<file path="config.mk">
export PLATFORM = asap7
export DESIGN_NAME = fmul_share_ctrl
export DESIGN_NICKNAME = d
export VERILOG_FILES = /design/src/rtl/fmul_share_ctrl.sv
export SDC_FILE = /design/constraint.sdc
export NUM_CORES = 1
export LEC_CHECK = 0
export BUFFER_PORTS_ARGS = -buffer_cell BUFx2_ASAP7_75t_R
export CAP_MARGIN = 40
export CELL_PAD_IN_SITES_DETAIL_PLACEMENT = 1
export CELL_PAD_IN_SITES_GLOBAL_PLACEMENT = 1
export CORE_UTILIZATION = 42
export CORNER = TC
export DETAILED_ROUTE_END_ITERATION = 7
export HOLD_SLACK_MARGIN = 2.0
export PLACE_DENSITY_LB_ADDON = 0.08
export SYNTH_ARGS = -nofsm -noshare
export SYNTH_HDL_FRONTEND = slang
export SYNTH_SLANG_ARGS = --single-unit
</file>
<file path="constraint.sdc">
# times in ps, capacitances in fF
create_clock -name clk -period 830 [get_ports clk]
set_clock_uncertainty 5 [all_clocks]
set_input_delay 0 -clock clk [delete_from_list [all_inputs] [get_ports clk]]
set_output_delay 0 -clock clk [all_outputs]
set_load 0.5 [all_outputs]
</file>
<file path="src/rtl/fmul_share_ctrl.sv">
// Shares one registered FP32 multiplier between two requesters: round-robin
// acceptance, operand hold for LAT edges, and a one-cycle response pulse to the issuer.
module fmul_share_ctrl #(
  parameter int unsigned LAT = 1
) (
  input  logic        clk,
  input  logic        rst_n,
  input  logic        req0_valid,
  output logic        req0_ready,
  input  logic [31:0] req0_a,
  input  logic [31:0] req0_b,
  input  logic        req1_valid,
  output logic        req1_ready,
  input  logic [31:0] req1_a,
  input  logic [31:0] req1_b,
  output logic [31:0] mul_a,
  output logic [31:0] mul_b,
  input  logic [31:0] mul_c,
  input  logic        mul_overflow,
  output logic        rsp0_valid,
  output logic        rsp1_valid,
  output logic [31:0] rsp_c,
  output logic        rsp_overflow,
  output logic        busy,
  output logic [15:0] op_cnt
);

  typedef enum logic [1:0] {
    IDLE = 2'd0,
    WAIT = 2'd1,
    RESP = 2'd2
  } state_t;

  state_t     state;
  state_t     state_next;
  logic       last_grant;
  logic       owner;
  logic [3:0] cnt;
  logic       grant0;
  logic       grant1;
  logic       accept;

  // On a tie the requester that did not win last time is granted.
  always_comb begin
    grant0 = req0_valid && (!req1_valid || last_grant);
    grant1 = req1_valid && (!req0_valid || !last_grant);
    accept = (state == IDLE) && (grant0 || grant1);
  end

  always_ff @(posedge clk or negedge rst_n) begin
    if (!rst_n) begin
      state <= IDLE;
    end else begin
      state <= state_next;
    end
  end

  always_comb begin
    state_next = state;
    case (state)
      IDLE:    if (accept) state_next = WAIT;
      WAIT:    if (cnt == 4'd1) state_next = RESP;
      RESP:    state_next = IDLE;
      default: state_next = IDLE;
    endcase
  end

  always_comb begin
    req0_ready = (state == IDLE) && grant0;
    req1_ready = (state == IDLE) && grant1;
  end

  always_ff @(posedge clk or negedge rst_n) begin
    if (!rst_n) begin
      mul_a        <= '0;
      mul_b        <= '0;
      rsp_c        <= '0;
      rsp_overflow <= 1'b0;
      rsp0_valid   <= 1'b0;
      rsp1_valid   <= 1'b0;
      op_cnt       <= '0;
      busy         <= 1'b0;
      last_grant   <= 1'b1;
      owner        <= 1'b0;
      cnt          <= '0;
    end else begin
      busy       <= (state_next != IDLE);
      rsp0_valid <= 1'b0;
      rsp1_valid <= 1'b0;
      case (state)
        IDLE: begin
          if (accept) begin
            mul_a      <= grant1 ? req1_a : req0_a;
            mul_b      <= grant1 ? req1_b : req0_b;
            owner      <= grant1;
            last_grant <= grant1;
            cnt        <= 4'(LAT);
          end
        end
        WAIT: begin
          cnt <= cnt - 4'd1;
          if (cnt == 4'd1) begin
            rsp_c        <= mul_c;
            rsp_overflow <= mul_overflow;
            rsp0_valid   <= !owner;
            rsp1_valid   <= owner;
          end
        end
        RESP: begin
          op_cnt <= op_cnt + 16'd1;
        end
        default: ;
      endcase
    end
  end

endmodule
</file>
==> out/metrics.csv, run 1 <==
stage,metric,value,unit
timing,Final period util,59.85,%
place,Place WS,346.2,ps
timing,# setup viols final,0,
setup_path,critical path's slowest cell,INVx1,
routing,Pre-antenna DRT Iters,3,
run_status,status,completed,
place,IO buf count,282,
logic_synthesis,syn avg cell area,0.1380,sq um
clock_network,CTS Buffer Depth,2,
routing,length of routed wiring on M2,1.281,mm
finish,Final nets,1652,
clock_network,cts hold-fix bufs,240,
pwr,Pleak,120.6,nW
die,die span in x,17.00,um
logic_synthesis,main area contributors after synthesis,"DFFASRHQNx1 (50%), AO21x1 (9.3%), OA211x2 (8.1%), OA21x2 (7.2%), OR2x2 (6.4%)",
global_route,vias in the first global route,9184,
finish,Antenna Cells,0,
place,detailed placer's ending HPWL,1.796,mm
routing,vias,10770,
timing,RSZ-0062 raised after global routing,no,
global_route,largest net degree at the start of global routing,69,
finish,P&R area growth vs syn,66.28,%
place,Routability Congestion,0.5387,
finish,share of cells above drive strength 1,66.40,%
clock_network,Clock Latency Late Sink,84,ps
die,IO Pins,283,
setup_path,Critical path buffers and inverters,4,
clock_network,post-CTS setup buffer count,0,
global_route,total grt overflow,0,
setup_path,worst reg-to-reg setup slack,333,ps
die,Die ar.,289.0,sq um
setup_path,r2r worst-path depth,6,
timing,min Tclk post-route,496.8,ps
clock_network,CTS Root Cell,BUFx4,
routing,DRC violations left,0,
setup_path,Setup CP Type,flip-flop to flip-flop,
global_route,Total Routing Usage GR,13.36,%
timing,setup ws final,333.2,ps
setup_path,Worst Path Required,888,ps
clock_network,clock sink count,124,
routing,M4 Routed Length,562,um
routing,drt first-iter violations,157,
routing,vias per inst,6.689,
setup_path,Critical R2R Capture,rsp_c[1],
setup_path,RR Startpoint,state[1],
logic_synthesis,post-synthesis sequential area ratio,49.73,%
setup_path,"Max FO, Critical Path",35,
die,FP Rows,55,
timing,Max Slew Vio Count,0,
routing,M3 wire length,2.226,mm
pwr,Max VDD drop,0.003129,V
die,Initial Utilization,42.55,%
timing,Slew headroom,6.926,%
clock_network,CTS Buf Count,17,
pwr,pwr/cell area,7633,nW/um^2
setup_path,crit-path leading delay family,buffers and inverters,
logic_synthesis,top-area cell type share of the netlist area,49.73,%
setup_path,Worst EP arrival,555,ps
min_path,HP Class,primary input to asynchronous set/reset pin,
die,CORE AREA,222.1,sq um
finish,number of fill cells in the layout,1979,
clock_network,CTS tree,built,
global_route,first-pass GRT wire length,4.866,mm
timing,FMAX,2013,MHz
job,max cap viols,0,
routing,antenna-violating nets left,0,
logic_synthesis,number of synthesized register bits,124,
logic_synthesis,Post-Synthesis Cells,685,
logic_synthesis,Synth Cell Area,94.52,sq um
timing,slew at the pin closest to its max-slew limit,297.8,ps
die,die height,17.00,um
setup_path,CP cell instances,INVx1 -> OR4x1 -> INVx1 -> BUFx6f -> AO21x1 -> BUFx2,
clock_network,Clock transition at path regs,17,ps
timing,Final Hold Viols,0,
timing,Hold Slack,3.210,ps
logic_synthesis,YS warnings,1,
setup_path,CP startpoint kind,flip-flop,
routing,Avg WL per Cell,2.663,um
clock_network,Resized Gates After CTS,0,
routing,final WL,4.287,mm
clock_network,H-tree levels,4,
setup_path,"most used cell, CP",INVx1,
routing,uppermost routed layer,M6,
logic_synthesis,post-synth top area cell,DFFASRHQNx1,
setup_path,CP endpoint kind,flip-flop,
logic_synthesis,"Distinct cells, synth",24,
timing,setup_tns,0,ps
setup_path,slowest cell delay on critical path,133,ps
[power by group]
| group | switching, mW | internal, mW |
|---|---|---|
| Combinational | 0.289 | 0.386 |
| Clock | 0.0840 | 0.111 |
| Sequential | 0.0408 | 0.289 |
| Total | 0.414 | 0.786 |
[kinds of logic (layout without fill, tap and decap cells)]
group / count (synthesis) / after routing / share of synthesized area (%)
AND/OR/NAND/NOR: 135 / 135 / 12.88
AO/OA/AOI/OAI: 239 / 239 / 25.44
flip-flops: 124 / 124 / 49.73
buffers and inverters: 172 / 864 / 9.517
XOR/XNOR: 14 / 14 / 2.391
other: 1 / 124 / 0.04627
[state kept, by name (all words and copies together) (netlist names), 2 cells and up]
register	count
mul_b	32
rsp_c	32
op_cnt	16
cnt	4
mul_a	32
state	2
[area by class of cell]
cell class | instances | area (sq um) | share of cell area, %
Multi-Input combinational cell | 388 | 38.49 | 24.49
Clock buffer | 22 | 4.228 | 2.690
Clock inverter | 10 | 0.9623 | 0.6122
Inverter | 122 | 5.351 | 3.404
Tap cell | 110 | 3.208 | 2.041
Tie cell | 124 | 5.424 | 3.451
Sequential cell | 124 | 47.01 | 29.91
Timing Repair Buffer | 710 | 52.50 | 33.40
[per-stage QoR]
step / power (mW) / instance area, sq um / utilization (%) / cells
2_1_floorplan: 0.6839 / 99.90 / - / 808
3_3_place_gp: 0.8065 / 120.3 / 54.16 / 1153
3_5_place_dp: 0.8131 / 120.6 / 54.31 / 1154
4_1_cts: 1.093 / 143.3 / 64.52 / 1426
5_1_grt: 1.230 / 157.2 / 70.76 / 1610
6_report: 1.200 / 157.2 / 70.76 / 1610
[how the worst max path moves through the flow]
stage / from / endpoint / slack (ps) / cells after the start
4_1_cts: state[1] / rsp_c[0] / 326 / 5
3_5_place_dp: state[1] / rsp_c[0] / 346 / 4
6_report: state[1] / rsp_c[1] / 333 / 6
2_1_floorplan: op_cnt[3] / op_cnt[15] / 553 / 4
3_3_place_gp: state[1] / rsp_c[0] / 350 / 4
5_1_grt: state[1] / rsp_c[1] / 325 / 6
[worst min-delay path, delay by kind of cell]
| kind | cells | cell delay (ps) |
|---|---|---|
| buf+inv | 5 | 137 |
[synth_stat cells]
master	instances
OR2x2	69
OA21x2	67
OAI22x1	2
AND3x1	2
AO21x1	100
XNOR2x1	1
NAND2x1	2
INVx1	122
OAI21x1	2
NOR2x1	6
OA211x2	66
XNOR2x2	13
AND2x2	37
OR5x1	2
NOR3x1	1
AND4x1	1
BUFx2	49
AOI21x1	2
OR4x1	10
BUFx3	1
TIEHIx1	1
DFFASRHQNx1	124
OR3x1	4
NAND3x1	1
[per-layer routing]
metal | up-vias | global-route usage (%)
M1 | 3714 | -
M3 | 1005 | 27.17
M5 | 4 | 4.601
M6 | 0 | 0
M7 | - | 0
M4 | 205 | 6.146
M2 | 5842 | 27.84
[layout by cell type (no fill, tap or decap), types with 2 or more instances in the layout]
cell / count
AO21x1: 99
AOI21x1: 2
INVx1: 121
OR3x1: 4
AND3x1: 2
OA21x2: 67
INVx6: 3
BUFx3: 4
OR4x1: 10
TIEHIx1: 124
DFFASRHQNx1: 124
OA211x2: 66
BUFx10: 19
INVx4: 3
OAI21x1: 2
OR2x2: 69
INVx5: 2
XNOR2x2: 13
OAI22x1: 2
NOR2x1: 6
NAND2x1: 2
OR5x1: 2
BUFx2: 704
AND2x2: 37
INVx3: 2
Power figures use the tool's default switching activity.
==> run 2, diff against run 1 <==
--- a/config.mk
+++ b/config.mk
@@ -5,11 +5,12 @@
 export SDC_FILE = /design/constraint.sdc
 export NUM_CORES = 1
 export LEC_CHECK = 0
+export ABC_AREA = 1
 export BUFFER_PORTS_ARGS = -buffer_cell BUFx2_ASAP7_75t_R
 export CAP_MARGIN = 40
 export CELL_PAD_IN_SITES_DETAIL_PLACEMENT = 1
 export CELL_PAD_IN_SITES_GLOBAL_PLACEMENT = 1
-export CORE_UTILIZATION = 42
+export CORE_UTILIZATION = 39
 export CORNER = TC
 export DETAILED_ROUTE_END_ITERATION = 7
 export HOLD_SLACK_MARGIN = 2.0
==> constraint.sdc (replaced) <==
# times in ps, capacitances in fF
create_clock -name clk -period 470 [get_ports clk]
set_clock_uncertainty 5 [all_clocks]
set_input_delay 0 -clock clk [delete_from_list [all_inputs] [get_ports clk]]
set_output_delay 0 -clock clk [all_outputs]
set_load 0.5 [all_outputs]
==> out/metrics.csv, run 2 <==
stage,metric,value,unit
clock_network,CTS tree,built,
logic_synthesis,synth cell count leaders,"INVx1 (192), DFFASRHQNx1 (124), AO21x1 (102)",
timing,Final period util,74.73,%
routing,final WL,3.480,mm
clock_network,clock sink count,124,
pwr,Total Power,2.070,mW
timing,Max Slew Vio Count,0,
die,Initial Utilization,39.51,%
die,FP Rows,58,
run_status,status,completed,
clock_network,CTS Root Cell,BUFx4,
timing,slew at the pin closest to its max-slew limit,166.0,ps
global_route,Total Routing Usage GR,11.21,%
setup_path,CP endpoint kind,flip-flop,
setup_path,"Max FO, Critical Path",34,
finish,Finished Layout Cells,1710,
pwr,Max VDD drop,0.004847,V
finish,Finished Core Util,65.38,%
setup_path,Setup CP Type,flip-flop to flip-flop,
timing,min Tclk post-route,351.2,ps
timing,setup_tns,0,ps
place,detailed placer's ending HPWL,1.838,mm
place,placed cell area,124.9,sq um
min_path,Hold Path End,state[0],
clock_network,CTS Buffer Depth,2,
logic_synthesis,Synth Cell Area,97.22,sq um
clock_network,Clock transition at path regs,15,ps
global_route,total grt overflow,0,
routing,vias per inst,5.825,
finish,"commonest non-fill, non-tap cell in the layout",BUFx2,
routing,DRC violations left,0,
min_path,beginning of the worst hold path,req0_valid,
timing,RSZ-0062 raised after global routing,no,
logic_synthesis,post-synth top area cell,DFFASRHQNx1,
clock_network,Clock Latency Late Sink,84,ps
routing,drt first-iter violations,175,
setup_path,Worst EP arrival,410,ps
global_route,largest net degree at the start of global routing,88,
die,CORE AREA,246.1,sq um
logic_synthesis,syn avg cell area,0.1276,sq um
finish,share of cells above drive strength 1,52.63,%
finish,Antenna Cells,0,
die,die height,17.79,um
setup_path,worst reg-to-reg setup slack,119,ps
finish,"commonest cells after routing, fill and taps aside","BUFx2 (704), INVx1 (192), DFFASRHQNx1 (124), TIEHIx1 (124), AO21x1 (101)",
die,IO Pins,283,
setup_path,Worst Path Required,529,ps
logic_synthesis,number of synthesized register bits,124,
place,IO buf count,282,
job,max cap viols,0,
setup_path,RR Startpoint,state[1],
min_path,HP Class,primary input to flip-flop,
timing,Final Hold Viols,0,
timing,FMAX,2847,MHz
logic_synthesis,ys flop type,DFFASRHQNx1,
clock_network,CTS Buf Count,17,
place,Cells after DPL,1256,
logic_synthesis,Post-Synthesis Cells,762,
global_route,first-pass GRT wire length,4.558,mm
timing,# setup viols final,0,
logic_synthesis,main area contributors after synthesis,"DFFASRHQNx1 (48%), AO21x1 (9.2%), INVx1 (8.6%), NOR2x1 (7.4%), OA21x2 (6.9%)",
finish,design area,160.9,sq um
die,die span in x,17.79,um
min_path,Hold Path Depth,4,
logic_synthesis,"FFs w/ async S/R, synth",100.0,%
clock_network,post-CTS setup buffer count,0,
logic_synthesis,cell with the most instances after synthesis,INVx1,
finish,Largest regs,"mul_a (32), mul_b (32), rsp_c (32)",
setup_path,r2r worst-path depth,5,
die,Die ar.,316.4,sq um
timing,Slew headroom,48.12,%
logic_synthesis,post-synthesis sequential area ratio,48.35,%
setup_path,Critical R2R Capture,mul_a[11],
logic_synthesis,"Distinct cells, synth",22,
logic_synthesis,YS warnings,1,
pwr,pwr/cell area,12860,nW/um^2
finish,Final nets,1746,
pwr,Pleak,119.5,nW
routing,Avg WL per Cell,2.035,um
finish,P&R area growth vs syn,65.48,%
routing,antenna-violating nets left,0,
routing,vias,9960,
place,Routability Congestion,0.5447,
routing,Pre-antenna DRT Iters,4,
setup_path,CP startpoint kind,flip-flop,
logic_synthesis,top-area cell type share of the netlist area,48.35,%
global_route,vias in the first global route,9104,
clock_network,H-tree levels,4,
## run 2: cell types whose count changed after synthesis, sizes merged, moves of 11 or more
cell	previous run	this run
AND3	2	42
BUF	50	39
INV	122	192
OA211	66	0
NAND2	2	78
AND2	37	8
NOR2	6	83
XNOR2	14	0
XOR2	0	12
OR2	69	0
## run 2: routing by layer
layer | up-vias | part of all wire (%) | routed length (um) | GRT usage [%]
M7 | - | 0 | 0 | 0
M6 | 0 | 0 | 0 | 0
M5 | 0 | 4.6 | 159 | 4.320
M4 | 184 | 10 | 356 | 4.985
M3 | 665 | 54 | 1887 | 23.95
M2 | 5307 | 31 | 1076 | 21.67
M1 | 3804 | - | - | -
## run 2: worst max-delay path, cell delays in order, from the launching register on
cell and delay (ps):
DFFASRHQNx1 77, NAND2x1 35, AO21x2 83, BUFx6f 57, OA21x2 33, BUFx2 19
## run 2: cell type report
| cell class | count | area, sq um |
|---|---|---|
| well taps | 116 | 3.383 |
| clock buffers | 22 | 4.199 |
| clock inverters | 10 | 0.9769 |
| multi-input cells | 406 | 38.23 |
| fillers | 2168 | 85.21 |
| flip-flops and latches | 124 | 47.01 |
| tie cells | 124 | 5.424 |
| inverters | 192 | 8.398 |
| repair buffers | 716 | 53.26 |
## run 2: cells by family (layout without fill, tap and decap cells)
family / Yosys count / after routing / share of synthesized area (%)
AO/OA/AOI/OAI: 177 / 177 / 17.17
AND/OR/NAND/NOR: 217 / 217 / 20.16
XOR/XNOR: 12 / 12 / 1.980
other: 1 / 124 / 0.04499
flip-flops: 124 / 124 / 48.35
buffers and inverters: 231 / 940 / 12.30
## run 2: worst max path at each step
stage / startpoint / to / slack, ps / cells after the start
2_1_floorplan: cnt[1] / rsp_c[24] / 223 / 5
6_report: state[1] / mul_a[11] / 119 / 5
5_1_grt: state[1] / mul_a[11] / 107 / 5
4_1_cts: state[0] / rsp_c[31] / 132 / 6
3_3_place_gp: state[0] / rsp_c[20] / 156 / 5
3_5_place_dp: state[0] / rsp_c[12] / 149 / 5
## run 2: metrics by stage
stage                     setup slack [ps]  hold slack (ps)
after floorplan                      223.0           -31.67
after global placement               156.2            30.74
after detailed placement             149.5            14.71
after CTS                            132.3           -47.50
after global routing                 107.4            1.754
final                                118.8           0.8775
## run 2: where the power goes
part	switching, mW	internal (mW)	total [mW]
sequential	0.0977	0.517	0.615
clock	0.145	0.194	0.339
combinational	0.495	0.621	1.12
## run 2: repair_timing
item                                   4_1_cts  5_1_grt
gates resized for setup                      0        0
hold buffers                               259      163
endpoints found under the hold margin      191       54
==> run 3, diff against run 2 <==
--- a/config.mk
+++ b/config.mk
@@ -5,7 +5,7 @@
 export SDC_FILE = /design/constraint.sdc
 export NUM_CORES = 1
 export LEC_CHECK = 0
-export ABC_AREA = 1
+export ABC_AREA = 0
 export BUFFER_PORTS_ARGS = -buffer_cell BUFx2_ASAP7_75t_R
 export CAP_MARGIN = 40
 export CELL_PAD_IN_SITES_DETAIL_PLACEMENT = 1
==> constraint.sdc (replaced) <==
# times in ps, capacitances in fF
create_clock -name clk -period 340 [get_ports clk]
set_clock_uncertainty 5 [all_clocks]
set_input_delay 0 -clock clk [delete_from_list [all_inputs] [get_ports clk]]
set_output_delay 0 -clock clk [all_outputs]
set_load 0.5 [all_outputs]
==> out/metrics.csv, run 3 (synthesis results as in run 1) <==
stage,metric,value,unit
run_status,status,completed,
finish,Finished Core Util,66.73,%
setup_path,RR Startpoint,state[1],
setup_path,Worst Path Required,400,ps
finish,"commonest cells after routing, fill and taps aside","BUFx2 (712), DFFASRHQNx1 (124), TIEHIx1 (124)",
global_route,M3 Track Usage GR,23.72,%
global_route,GRT M2 Usage,24.23,%
die,die height,17.57,um
place,detailed placer's ending HPWL,1.908,mm
clock_network,CTS Buf Count,17,
finish,number of fill cells in the layout,2111,
global_route,vias in the first global route,8892,
die,FP Rows,57,
pwr,Total Power,2.885,mW
pwr,Max VDD drop,0.005776,V
timing,# setup viols final,0,
job,max cap viols,0,
setup_path,CP startpoint kind,flip-flop,
finish,Final nets,1670,
place,Cells after DPL,1169,
clock_network,CTS Buffer Depth,2,
clock_network,post-CTS setup buffer count,0,
setup_path,critical path's slowest cell,DFFASRHQNx1,
setup_path,CP endpoint kind,flip-flop,
die,Die ar.,308.6,sq um
die,die span in x,17.57,um
global_route,total grt overflow,0,
routing,M4 Routed Length,469,um
timing,Final period util,89.74,%
setup_path,Setup CP Type,flip-flop to flip-flop,
routing,M3 wire length,1.923,mm
finish,Finished Layout Cells,1632,
die,CORE AREA,238.5,sq um
timing,Max Slew Vio Count,0,
clock_network,H-tree levels,4,
routing,antenna-violating nets left,0,
setup_path,Worst EP arrival,365,ps
setup_path,"Max FO, Critical Path",21,
routing,Pre-antenna DRT Iters,5,
routing,vias per inst,6.291,
min_path,HP Class,primary input to flip-flop,
clock_network,CTS Root Cell,BUFx4,
timing,RSZ-0062 raised after global routing,no,
setup_path,crit path launch,state[1],
place,Routability Congestion,0.5548,
setup_path,r2r worst-path depth,5,
min_path,Hold Path End,owner,
finish,Largest regs,"mul_a (32), mul_b (32), rsp_c (32)",
routing,length of routed wiring on M2,1.201,mm
clock_network,clock sink count,124,
finish,footprint of the multi-input gates,38.49,sq um
place,IO buf count,282,
die,IO Pins,283,
timing,Hold Slack,3.988,ps
timing,setup_tns,0,ps
global_route,M4 Usage GRT,5.504,%
setup_path,slowest cell delay on critical path,82,ps
routing,drt first-iter violations,166,
routing,final WL,3.754,mm
routing,vias,10270,
pwr,pwr/cell area,18120,nW/um^2
pwr,Pleak,121.9,nW
timing,FMAX,3277,MHz
die,Initial Utilization,39.63,%
routing,Avg WL per Cell,2.300,um
global_route,largest net degree at the start of global routing,67,
setup_path,CP cell instances,NAND2x1 -> AO21x2 -> BUFx3 -> OA21x2 -> BUFx2,
clock_network,CTS tree,built,
setup_path,crit-path leading delay family,flip-flops,
clock_network,Clock transition at path regs,16,ps
setup_path,Critical R2R Capture,mul_a[6],
finish,Antenna Cells,0,
finish,share of cells above drive strength 1,66.80,%
setup_path,Critical path buffers and inverters,2,
global_route,Total Routing Usage GR,11.57,%
timing,slew at the pin closest to its max-slew limit,191.5,ps
finish,P&R area growth vs syn,68.38,%
min_path,Hold Path Depth,6,
timing,Final Hold Viols,0,
setup_path,worst reg-to-reg setup slack,35,ps
routing,DRC violations left,0,
finish,"commonest non-fill, non-tap cell in the layout",BUFx2,
clock_network,Clock Latency Late Sink,85,ps
global_route,busiest grt layer,M2,
timing,Slew headroom,40.17,%
timing,min Tclk post-route,305.1,ps
min_path,beginning of the worst hold path,req0_valid,
global_route,first-pass GRT wire length,4.547,mm
finish,register area,47.01,sq um
run 3: area by class of cell:
type	count	area share, %
clock buffer	20	2.501
clock inverter	12	1.173
inverter	122	3.362
multi-input combinational	388	24.18
sequential	124	29.53
tap	114	2.089
tie	124	3.408
timing repair buffer	728	33.75
run 3: repair_timing:
item	CTS	global route
endpoints found under the hold margin	225	66
resized for setup	0	0
hold buffers	242	189
run 3: per-stage QoR:
stage / instance area [sq um] / worst slack [ps]
after floorplan: 99.90 / 62.70
after global placement: 121.9 / 51.96
after detailed placement: 121.9 / 47.19
after CTS: 145.4 / 39.14
after global routing: 159.2 / 25.69
final: 159.2 / 34.88
run 3: worst register-to-register path, delay by kind of cell, from the launching register on:
kind	cells	stage delay [ps]
AND/OR/NAND/NOR	1	44
buffers and inverters	2	65
AO/OA/AOI/OAI	2	88
flip-flops	1	82
run 3: layer usage:
metal / vias up / share of wire, %
M2: 5568 / 32
M6: 0 / 0
M7: - / 0
M3: 782 / 51
M1: 3751 / -
M4: 166 / 12
M5: 0 / 4.2
run 3: power by group:
group / leakage (nW) / switching, mW / internal, mW
clock network: 7.47 / 0.210 / 0.264
logic: 92.8 / 0.667 / 0.951
registers: 21.7 / 0.0859 / 0.706
total: 122 / 0.963 / 1.92
run 3: how the worst max path moves through the flow:
stage / end / slack [ps] / cells after the start
3_5_place_dp: op_cnt[15] / 47 / 4
6_report: mul_a[6] / 35 / 5
5_1_grt: mul_a[6] / 26 / 5
2_1_floorplan: op_cnt[15] / 63 / 4
3_3_place_gp: op_cnt[15] / 52 / 4
4_1_cts: mul_a[7] / 39 / 5
